[src/rtl/ser_pkg.sv]
// Constants and types shared by both ends of the serial link.
package ser_pkg;

  localparam logic [6:0] PREAMBLE = 7'b0111110;
  localparam int         PRE_LEN  = 7;
  localparam logic       IDLE_LVL = 1'b1;

  typedef enum logic [1:0] {IDLE, PRE, DATA, GAP} tx_state_t;

  function automatic int max3(input int a, input int b, input int c);
    int m;
    m = (a > b) ? a : b;
    return (m > c) ? m : c;
  endfunction

endpackage

[src/rtl/ser_bit_timer.sv]
// Bit-time divider: tick marks the last clk of each bit time, counted from en rising.
module ser_bit_timer #(
  parameter int CLKS_PER_BIT = 1
) (
  input  logic clk,
  input  logic rst,
  input  logic en,
  output logic tick
);

  localparam int                CNT_W    = $clog2(CLKS_PER_BIT + 1);
  localparam logic [CNT_W-1:0]  CNT_LAST = CNT_W'(CLKS_PER_BIT - 1);

  logic [CNT_W-1:0] cnt_q, cnt_d;

  // Held at zero while disabled, so every enable starts a fresh bit time.
  always_comb begin
    cnt_d = cnt_q;
    if (!en || cnt_q == CNT_LAST) cnt_d = '0;
    else                          cnt_d = cnt_q + 1'b1;
  end

  always_ff @(posedge clk or posedge rst) begin
    if (rst) cnt_q <= '0;
    else     cnt_q <= cnt_d;
  end

  assign tick = (CLKS_PER_BIT == 1) ? 1'b1 : (en && cnt_q == CNT_LAST);

endmodule

[src/rtl/ser_frame_tx.sv]
// Serial frame transmitter: 7-bit start marker, DATA_W payload bits, then forced idle gap.
// Handshake: a word is taken on a rising clk edge where tx_valid && tx_ready; tx_ready is high only in IDLE.
module ser_frame_tx
  import ser_pkg::*;
#(
  parameter int DATA_W       = 8,
  parameter int CLKS_PER_BIT = 1,
  parameter int GAP_BITS     = 2,
  parameter int MSB_FIRST    = 1
) (
  input  logic              clk,
  input  logic              rst,
  input  logic              tx_valid,
  output logic              tx_ready,
  input  logic [DATA_W-1:0] data_in,
  output logic              serOut,
  output logic              busy,
  output logic              done,
  output tx_state_t         dbg_state
);

  localparam int IDX_W = $clog2(max3(PRE_LEN, DATA_W, GAP_BITS) + 1);
  localparam logic [IDX_W-1:0] PRE_LAST  = IDX_W'(PRE_LEN - 1);
  localparam logic [IDX_W-1:0] DATA_LAST = IDX_W'(DATA_W - 1);
  localparam logic [IDX_W-1:0] GAP_LAST  = IDX_W'(GAP_BITS - 1);

  tx_state_t         state_q, state_d;
  logic [IDX_W-1:0]  idx_q, idx_d;
  logic [DATA_W-1:0] shift_q, shift_d;
  logic              ser_out_q, ser_out_d;
  logic              bit_tick;
  logic [2:0]        pre_pos;

  function automatic logic head_bit(input logic [DATA_W-1:0] v);
    return (MSB_FIRST != 0) ? v[DATA_W-1] : v[0];
  endfunction

  function automatic logic [DATA_W-1:0] advance(input logic [DATA_W-1:0] v);
    return (MSB_FIRST != 0) ? (v << 1) : (v >> 1);
  endfunction

  ser_bit_timer #(.CLKS_PER_BIT(CLKS_PER_BIT)) u_timer (
    .clk  (clk),
    .rst  (rst),
    .en   (busy),
    .tick (bit_tick)
  );

  // serOut is registered, so each branch loads the bit for the coming bit time.
  assign pre_pos = 3'(PRE_LEN - 2) - idx_q[2:0];

  always_comb begin
    state_d   = state_q;
    idx_d     = idx_q;
    shift_d   = shift_q;
    ser_out_d = ser_out_q;
    done      = 1'b0;
    case (state_q)
      IDLE: begin
        ser_out_d = IDLE_LVL;
        if (tx_valid) begin
          state_d   = PRE;
          idx_d     = '0;
          shift_d   = data_in;
          ser_out_d = PREAMBLE[PRE_LEN-1];
        end
      end
      PRE: begin
        if (bit_tick) begin
          if (idx_q == PRE_LAST) begin
            state_d   = DATA;
            idx_d     = '0;
            ser_out_d = head_bit(shift_q);
          end else begin
            idx_d     = idx_q + 1'b1;
            ser_out_d = PREAMBLE[pre_pos];
          end
        end
      end
      DATA: begin
        if (bit_tick) begin
          if (idx_q == DATA_LAST) begin
            done      = 1'b1;
            state_d   = GAP;
            idx_d     = '0;
            ser_out_d = IDLE_LVL;
          end else begin
            shift_d   = advance(shift_q);
            idx_d     = idx_q + 1'b1;
            ser_out_d = head_bit(advance(shift_q));
          end
        end
      end
      GAP: begin
        ser_out_d = IDLE_LVL;
        if (bit_tick) begin
          if (idx_q == GAP_LAST) begin
            state_d = IDLE;
            idx_d   = '0;
          end else begin
            idx_d = idx_q + 1'b1;
          end
        end
      end
      default: begin
        state_d   = IDLE;
        idx_d     = '0;
        ser_out_d = IDLE_LVL;
      end
    endcase
  end

  always_ff @(posedge clk or posedge rst) begin
    if (rst) begin
      state_q   <= IDLE;
      idx_q     <= '0;
      shift_q   <= '0;
      ser_out_q <= IDLE_LVL;
    end else begin
      state_q   <= state_d;
      idx_q     <= idx_d;
      shift_q   <= shift_d;
      ser_out_q <= ser_out_d;
    end
  end

  assign tx_ready  = (state_q == IDLE);
  assign busy      = (state_q != IDLE);
  assign serOut    = ser_out_q;
  assign dbg_state = state_q;

endmodule

[config.mk]
export PLATFORM = asap7
export DESIGN_NAME = ser_frame_tx
export DESIGN_NICKNAME = d
export VERILOG_FILES = /design/src/rtl/ser_pkg.sv /design/src/rtl/ser_bit_timer.sv /design/src/rtl/ser_frame_tx.sv
export SDC_FILE = /design/constraint.sdc
export NUM_CORES = 1
export LEC_CHECK = 0
export BUFFER_PORTS_ARGS = -buffer_cell BUFx2_ASAP7_75t_R
export CAP_MARGIN = 30
export CORE_ASPECT_RATIO = 1.2
export CORE_MARGIN = 1.5
export CORE_UTILIZATION = 30
export CORNER = TC
export DETAILED_ROUTE_END_ITERATION = 12
export REMOVE_ABC_BUFFERS = 1
export SYNTH_ARGS = -nofsm -noshare
export SYNTH_HDL_FRONTEND = slang
export SYNTH_SLANG_ARGS = --single-unit
[constraint.sdc]
# times in ps, capacitances in fF
create_clock -name clk -period 550 [get_ports clk]
set_input_delay 0 -clock clk [delete_from_list [all_inputs] [get_ports clk]]
set_output_delay 0 -clock clk [all_outputs]
set_load 2 [all_outputs]
=== After elaboration in Yosys (flattened, before gate mapping) ===
Memory sizes are Yosys's and may differ from the RTL's.
Index checks and enable logic that the tools add are counted.
Widths: inputs -> output; s select.

* Bits in registers: 15
* ROM bits: 8
* Bits of input ports: 11
* Output and inout bits: 6
* Word-level logic and storage cells: 44
* Memories: 1

* $add $sub $neg: 2
* $lt $le $gt $ge: 1
* Equal/unequal tests: 11
* Multiplexer cells: 20
* Reduce and logical (&&, ||, !) cells: 5

{| class="wikitable"
|+ Memories
! name !! words !! width !! read ports !! clocked after Yosys merged registers in !! write ports !! RTL line !! source
|-
| (name not given) || 8 || 1 || 1 || 0 || 0 || ser_frame_tx.sv:76 || <nowiki>ser_out_d = PREAMBLE[pre_pos];</nowiki>
|}

{| class="wikitable"
|+ Operator list
! operator !! count
|-
| $mux 4 || 4
|-
| $mux 8 || 2
|-
| $pmux 4 s4 || 1
|-
| $pmux 8 s2 || 1
|-
| $ne 2x2->1 const B || 5
|-
| $eq 4x3->1 const B || 2
|-
| $mux 2 || 4
|-
| $pmux 2 s4 || 1
|-
| $mux 1 || 6
|-
| $add 4x1->4 const B || 1
|-
| $eq 2x2->1 const B || 2
|-
| $eq 4x1->1 const B || 1
|-
| $lt 3x4->1 const B || 1
|-
| $pmux 1 s4 || 1
|-
| $reduce_and 4->1 || 1
|-
| $reduce_bool 2->1 || 2
|-
| $reduce_and 3->1 || 1
|-
| $sub 3x3->3 const A || 1
|-
| $eq 2x1->1 const B || 1
|-
| $logic_not 2->1 || 1
|}

=== Longest topological paths before layout ===
Gate-level depths: netlist of the first run.

* Word-level depth: 5
* Mapped depth: 6
* Mapped depth without buffers: 4

=== By module ===
From an unflattened synthesis of the first run, not the netlist that was laid out.

* Cell total of the unflattened synthesis: 104
* Area, all modules: 14.274 um^2

{| class="wikitable"
|+ Modules (own cells, without submodules)
! module !! instances !! cells each !! area each (um^2) !! seq. area each (um^2)
|-
| ser_frame_tx || 1 || 102 || 14.157 || 5.686
|-
| ser_bit_timer || 1 || 2 || 0.117 || 0.000
|}

=== Worst setup path after synthesis of the first run ===
OpenSTA, ideal clock, no wires.

* Path type: register to register
* Start: register idx_q[1]
* End: register shift_q[6]
* Library setup time: 27.4 ps
* Data arrival time: 213.9 ps
* Data required time: 522.6 ps
* Slack: 308.7 ps
* Cell stages (with the launch flop): 6
* Buffers on the path: 1
* Period minus slack after synthesis: 241.3 ps
* Cells stage by stage: DFFASRHQNx1 > OR3x1 > OA211x2 > BUFx6f > OR3x1 > OAI21x1

* Word-level cells in the longest chain between the ends: 3

{| class="wikitable"
|+ Ends and longest elaborated chain
! element !! RTL line !! source
|-
| start, declared || ser_frame_tx.sv:28 || <nowiki>logic [IDX_W-1:0] idx_q, idx_d;</nowiki>
|-
| start signal, assigned || ser_frame_tx.sv:121 || <nowiki>idx_q <= idx_d;</nowiki>
|-
| $eq 4x3->1 || ser_frame_tx.sv:82 || <nowiki>if (idx_q == DATA_LAST) begin</nowiki>
|-
| $ne 2x2->1 (no line) || -- ||
|-
| $reduce_and 3->1 (no line) || -- ||
|-
| end signal, assigned || ser_frame_tx.sv:122 || <nowiki>shift_q <= shift_d;</nowiki>
|-
| end, declared || ser_frame_tx.sv:29 || <nowiki>logic [DATA_W-1:0] shift_q, shift_d;</nowiki>
|}

No other way between the ends.
A chain may end at the register's enable or synchronous reset.

=== Worst setup path in the final report of the first run ===
* Start: register state_q[1] (netlist: dbg_state[1])
* End: register shift_q[1]

* Word-level cells in the longest chain between the ends: 3
* Elaborated cells between the ends (all ways): 7
* Classes of those cells: eq/ne (3); mux (1); reduce/logical (3)

{| class="wikitable"
|+ Ends and longest elaborated chain
! element !! RTL line !! source
|-
| start, declared || ser_frame_tx.sv:27 || <nowiki>tx_state_t state_q, state_d;</nowiki>
|-
| start signal, assigned || ser_frame_tx.sv:120 || <nowiki>state_q <= state_d;</nowiki>
|-
| $eq 2x2->1 or $logic_not 2->1 (tied branches) || ser_frame_tx.sv:58 || <nowiki>case (state_q)</nowiki>
|-
| $ne 2x2->1 (no line) or $reduce_bool 2->1 (tied branches) || -- ||
|-
| $reduce_and 3->1 (no line) || -- ||
|}

Several ways; a longest one is shown, not always the timed one.

==> results.md, run 1 <==
* Critical Path AT at ~340 ps
* TNS Setup at 0 ps
* Die Wd at around 9.3 µm
* Global-route usage over all layers at 0.0367
* Internal power at roughly 0.12 mW
* Reg2reg start: dbg_state[1]
* Net Sw Frac at 0.422
* Antenna viol nets, final at 0
* Simple-Gate Fraction of Synth Area at 0.252
* Root Buffer: BUFx2
* Type of the worst setup path: reg2reg
* Initial drt markers at 35
* Vias per inst at 5.61
* Pre-antenna DRT Iters at 2
* Diode count at 0
* Combinational share of power at 0.508
* Clk network pwr share at 0.122
* Final WL at about 280 µm
* Largest family of logic cells by synthesized area: compound AO/OA/AOI/OAI gates
* Hold Crit Depth at 5
* H-tree levels at 1
* Clk Latency, worst-skew pair at ~45 ps
* Clock Sinks at 15
* Clock slew at reported path FFs at roughly 31 ps
* Adder-Cell Fraction of Synth Area at 0
* Yosys reg bits at 15
* Max-cap viol count at 0
* Wl on M2 at around 110 µm
* Outcome: finished clean
* Slew headroom at 0.536
* Mapped cell area at approximately 14 µm²
* Final HPWL DP at between 200 and 250 µm
* Crit end category: register
* # port buffers at 16
* Sequential area share after synthesis at 0.400
* Filler cells at about 250
* Congestion Overflow GR at 0
* Worst slew pin tran at between 100 and 150 ps
* Compound-Gate Fraction of Synth Area at 0.252
* Fmax at 3160 MHz
* WL/cell at between 1 and 1.5 µm
* IO Pins at 17
* Die area at 97.8 µm²
* Crit path from: dbg_state[1]
* Worst path slowest cell: DFFASRHQNx1
* Reg-to-reg slack, setup at approximately 230 ps
* Share of cells above drive strength 1 at 0.345
* Crit path required time at around 580 ps
* Hold Startpoint: data_in[6]
* Final setup violation count at 0
* Synth cell types at 26
* Xor/xnor share of the synthesized area at 0
* Largest net degree at the start of global routing at 18
* Row cnt at 27
* Peak supply drop at ~1.6 mV
* Commonest non-fill, non-tap cell in the layout: BUFx2
* RD Place Congestion at roughly 0.48
* Post-synthesis average cell area at 0.131 µm²
* Pwr per Cell Area at 11000 mW/mm²
* Routed M4 length at 29 µm
* M3 wire len at 138 µm
* Psw at about 0.085 mW
* Worst R2R Path Depth at 3
* CTS tree: built
* Reg-to-reg endpoint: shift_q[1]
* Final Net Count at 160
* Final Cycle Share at 0.575
* Final min period at approximately 320 ps
* Largest stage delay on the critical path at 125 ps
* Post-Synthesis Cells at around 110
* DR vias at between 1000 and 1500
* Initial Utilization at 0.311
* Hold Crit Class: in2reg
* Pins Over Slew Limit at 0
* Hold endpoint: shift_q[6]
* RSZ-0062 raised after global routing: no
* Leakage at around 12 nW
* Critical path fanouts, max at 17
* Buffers & Inverters on Critical Path at 0
* Most frequent cells in the layout: BUFx2 (31), OR3x1 (17), INVx1 (15), DFFASRHQNx1 (15), TIEHIx1 (15)
* Clock Path Buffers at 2
* CTS Buf Count at 3
* Worst hold margin at 2.88 ps
* First-pass GRT wire length at slightly below 500 µm
* CP Launch Type: register
* Chip height at approximately 11 µm
* # DRC at 0
* Top routing layer used: M5
* CP delay by family, top: simple AND/OR/NAND/NOR gates
* Skew final at 3.96 ps
* Ys Warns at 1
* Flop pwr share at 0.370
* Synth-to-layout area growth at 28.5%
* CORE AREA at around 46 µm²
* Vias in the first global route at approximately 1100
* Hold Violations, Final at 0
* Cells along the critical path: AND3x1 -> NOR2x1 -> OAI21x1
## cell usage after synthesis (all sizes together)
| cell type | number | area share |
|---|---|---|
| AND3 | 5 | 0.031 |
| AOI21 | 2 | 0.016 |
| OR3 | 17 | 0.10 |
| INV | 16 | 0.051 |
| NAND3 | 1 | 0.011 |
| AND2 | 5 | 0.031 |
| AOI211 | 1 | 0.012 |
| BUF | 6 | 0.042 |
| AOI221 | 1 | 0.014 |
| TIEHI | 1 | 0.0031 |
| NAND2 | 2 | 0.016 |
| AO22 | 1 | 0.0092 |
| OR4 | 2 | 0.014 |
| OAI21 | 8 | 0.066 |
| OA21 | 10 | 0.072 |
| NOR3 | 1 | 0.011 |
| NOR2 | 4 | 0.025 |
| OA211 | 2 | 0.016 |
| AND4 | 1 | 0.0072 |
| AO21 | 6 | 0.037 |
| AO32 | 1 | 0.0082 |
| DFFASRHQN | 15 | 0.40 |
## worst register-to-register path: stages (launching register included)
cell and delay (ps):
DFFASRHQNx1 125, AND3x1 82, NOR2x1 64, OAI21x1 28
## kinds of logic after synthesis
logic type / count (synthesis)
flops: 15
simple gates: 38
other cells: 1
compound gates: 32
buf+inv: 22
## registers in the layout (all words and copies together), names as in the netlist
name and cells:
dbg_state 2, idx_q 4, serOut 1, shift_q 8
## worst max-delay path by stage
stage                 endpoint  slack (ps)  cells after the start
detailed placement  shift_q[5]         236                      3
global placement    shift_q[5]         245                      3
CTS                 shift_q[5]         234                      3
floorplan           shift_q[1]         264                      3
finish              shift_q[1]         234                      3
global route        shift_q[4]         225                      3
## routing by layer
| metal | up-vias | track usage |
|---|---|---|
| M6 | 0 | 0 |
| M4 | 7 | 0.0181 |
| M7 | - | 0 |
| M1 | 435 | - |
| M5 | 0 | 0.00860 |
| M3 | 73 | 0.0741 |
| M2 | 619 | 0.0769 |
## timing repair
item	4_1_cts	5_1_grt
resized for setup	0	0
setup buffers	0	0
hold endpoints to repair	25	0
hold buffers	12	0
## power by group through the flow
| stage | combinational (mW) | sequential, mW | clock [mW] |
|---|---|---|---|
| after global placement | 0.100 | 0.0747 | 0 |
| after CTS | 0.102 | 0.0741 | 0.0249 |
| after detailed placement | 0.100 | 0.0752 | 0 |
| after global routing | 0.107 | 0.0755 | 0.0260 |
| after floorplan | 0.0868 | 0.0720 | 0 |
| final | 0.102 | 0.0741 | 0.0245 |
## area by class of cell
cell class,count,area [µm²],area share
inverter,16,0.729,0.0399
tie,15,0.656,0.0359
clock buffer,4,0.423,0.0232
tap,54,1.57,0.0863
timing repair buffer,28,2.04,0.112
multi-input combinational,70,7.14,0.391
sequential,15,5.69,0.312
## metrics by stage
step	util	instances	area (µm²)	total power, mW	setup WS, ps
2_1_floorplan	-	116	14.2	0.159	264
3_3_place_gp	0.371	186	17.0	0.175	245
3_5_place_dp	0.371	186	17.0	0.176	236
4_1_cts	0.400	202	18.3	0.201	234
5_1_grt	0.400	202	18.3	0.209	225
6_report	0.400	202	18.3	0.200	234
Note: power is estimated with default switching activity, not from simulation.
==> run 2: changes to the inputs <==
- clock period: 550 -> 257 ps (I/O delays scaled with it)
==> run 2 against run 1 <==
Effect of this change: die area did not move; core utilization rose by 2.3 points; highest routed layer unchanged; clock skew is 0.15 ps higher; combinational power rose to 2.6 times the previous value.
==> results.md, run 2 (same netlist as run 1, synthesis figures left out) <==
* Final min period at 246 ps (-70.3 ps)
* Final setup violation count at 0 (unchanged)
* Hold Crit Class: in2reg
* WL/cell at 1.34 µm (-2.8%)
* CTS Buf Count at 3 (unchanged)
* Clock Sinks at 15 (unchanged)
* H-tree levels at 1 (unchanged)
* Reg2reg start: dbg_state[1]
* Reg-to-reg slack, setup at 11 ps (-223 ps)
* Final WL at 286 µm (+2.5%)
* Routed M4 length at 25 µm (-14%)
* Global-route usage over all layers at 0.0386 (+0.00189)
* Pins Over Slew Limit at 0 (unchanged)
* Clock Path Buffers at 2 (unchanged)
* Type of the worst setup path: reg2reg
* Initial Utilization at 0.311 (unchanged)
* Pre-antenna DRT Iters at 3 (+1)
* CTS tree: built
* Outcome: finished clean
* Cells along the critical path: BUFx6f -> INVx3 -> OA211x2 -> NOR2x1 -> OAI21x1
* RD Place Congestion at 0.484 (+0.39%)
* Row cnt at 27 (unchanged)
* # DRC at 0 (unchanged)
* Dpl cells at 197 (+5.9%)
* Die Wd at 9.28 µm (unchanged)
* Slew headroom at 0.735 (+0.199)
* M3 wire len at 140 µm (+1.4%)
* Peak supply drop at 3.69 mV (+140%)
* Worst hold margin at 2.33 ps (-0.550 ps)
* Antenna viol nets, final at 0 (unchanged)
* Worst path slowest cell: DFFASRHQNx1
* Leakage at 13.2 nW (+14%)
* Power Total at 0.456 mW (+130%)
* Skew final at 4.10 ps (+0.147 ps)
* RSZ-0062 raised after global routing: no
* Worst R2R Path Depth at 5 (+2)
* Clk network pwr share at 0.115 (-0.007)
* Chip height at 10.5 µm (unchanged)
* Initial drt markers at 10 (-71%)
* Max reg flops at 8 (unchanged)
* Setup Fix Bufs, Post-CTS at 0 (unchanged)
* Final HPWL DP at 223 µm (+3.8%)
* Crit path required time at 283 ps (-292 ps)
* Crit end category: register
* Pwr per Cell Area at 23600 mW/mm² (+120%)
* Clk Latency, worst-skew pair at 45 ps (about the same)
* Final Net Count at 171 (+6.9%)
* Combinational share of power at 0.588 (+0.080)
* Psw at 0.186 mW (+120%)
* Congestion Overflow GR at 0 (unchanged)
* Root Buffer: BUFx2
* Most flops, register: shift_q
* Net Sw Frac at 0.409 (-0.0138)
* CORE AREA at 45.7 µm² (unchanged)
* Synth-to-layout area growth at 35.8%
* Worst slew pin tran at 84.8 ps (-63.8 ps)
* Die area at 97.8 µm² (unchanged)
* Most frequent cells in the layout: BUFx2 (31), OR3x1 (17), DFFASRHQNx1 (15), TIEHIx1 (15), INVx1 (14)
* Share of cells above drive strength 1 at 0.396 (+0.0516)
* Internal power at 0.269 mW (+130%)
* Vias per inst at 5.33 (-5.1%)
* # port buffers at 16 (unchanged)
* IO Pins at 17 (unchanged)
* DR vias at 1135 (+0.088%)
* Diode count at 0 (unchanged)
* Setup crit end: shift_q[5]
* Crit path from: dbg_state[1]
* TNS Setup at 0 ps (unchanged)
* Filler cells at 249 (+1.6%)
* Largest net degree at the start of global routing at 16 (-2)
* Fmax at 4070 MHz (+29%)
* Hold Violations, Final at 0 (unchanged)
* Commonest non-fill, non-tap cell in the layout: BUFx2
* Clock slew at reported path FFs at 31 ps (about the same)
* Reg-to-reg endpoint: shift_q[5]
* Vias in the first global route at 1088 (-2.9%)
* Critical Path AT at 272 ps (-70 ps)
* Flop pwr share at 0.297 (-0.073)
* First-pass GRT wire length at 495 µm (+2.1%)
* Wl on M2 at 112 µm (+5.7%)
* Critical path fanouts, max at 11 (-6)
* Post-route insts no fill at 213 (+5.4%)
* Max-cap viol count at 0 (unchanged)
* Largest stage delay on the critical path at 69 ps (-56 ps)
* Final Cycle Share at 0.956 (+0.381)
* CP Launch Type: register
run 2: what timing repair did:
item	4_1_cts	5_1_grt
endpoints found under the setup margin	0	1
gates resized for setup	0	1
hold buffers	12	0
hold endpoints to repair	25	0
run 2: layout make-up:
type | count | area [µm²] | area share
clock buffers | 4 | 0.423 | 0.0219
inverters | 16 | 0.744 | 0.0385
multi-input cells | 70 | 7.14 | 0.370
flip-flops and latches | 15 | 5.69 | 0.295
well taps | 54 | 1.57 | 0.0816
tie cells | 15 | 0.656 | 0.0340
repair buffers | 39 | 3.06 | 0.159
run 2: routing by layer:
layer  track usage  share of wire  up-vias
M2          0.0862           0.39      621
M4          0.0177          0.087        9
M1               -              -      457
M5         0.00989          0.021        0
M3          0.0738           0.49       48
M6               0              0        0
M7               0              0        -
run 2: worst min path at each step:
stage / start / end / slack (ps) / cells after the start
2_1_floorplan: data_in[0] / shift_q[0] / 8 / 1
3_3_place_gp: data_in[0] / shift_q[0] / 25 / 2
3_5_place_dp: data_in[0] / shift_q[0] / 25 / 2
4_1_cts: data_in[3] / shift_q[3] / 3 / 5
5_1_grt: data_in[3] / shift_q[3] / 2 / 5
6_report: data_in[3] / shift_q[3] / 2 / 5
run 2: per-stage QoR:
stage | worst slack, ps | cell area (µm²) | util
floorplan | -28.6 | 14.2 | -
global placement | 14.3 | 18.0 | 0.394
detailed placement | 11.4 | 18.0 | 0.394
CTS | 8.80 | 19.3 | 0.422
global route | 0.806 | 19.3 | 0.422
finish | 11.3 | 19.3 | 0.422
run 2: power by group through the flow:
stage          clock, mW  sequential, mW  combinational, mW
2_1_floorplan          0           0.154              0.186
3_3_place_gp           0           0.137              0.265
3_5_place_dp           0           0.138              0.265
4_1_cts           0.0525           0.136              0.269
5_1_grt           0.0551           0.138              0.283
6_report          0.0524           0.135              0.268
run 2: worst max-delay path, delay by kind of cell, from the launching register on:
kind,cells,cell delay (ps)
flops,1,69
compound gates,2,70
buf+inv,2,40
simple gates,1,47
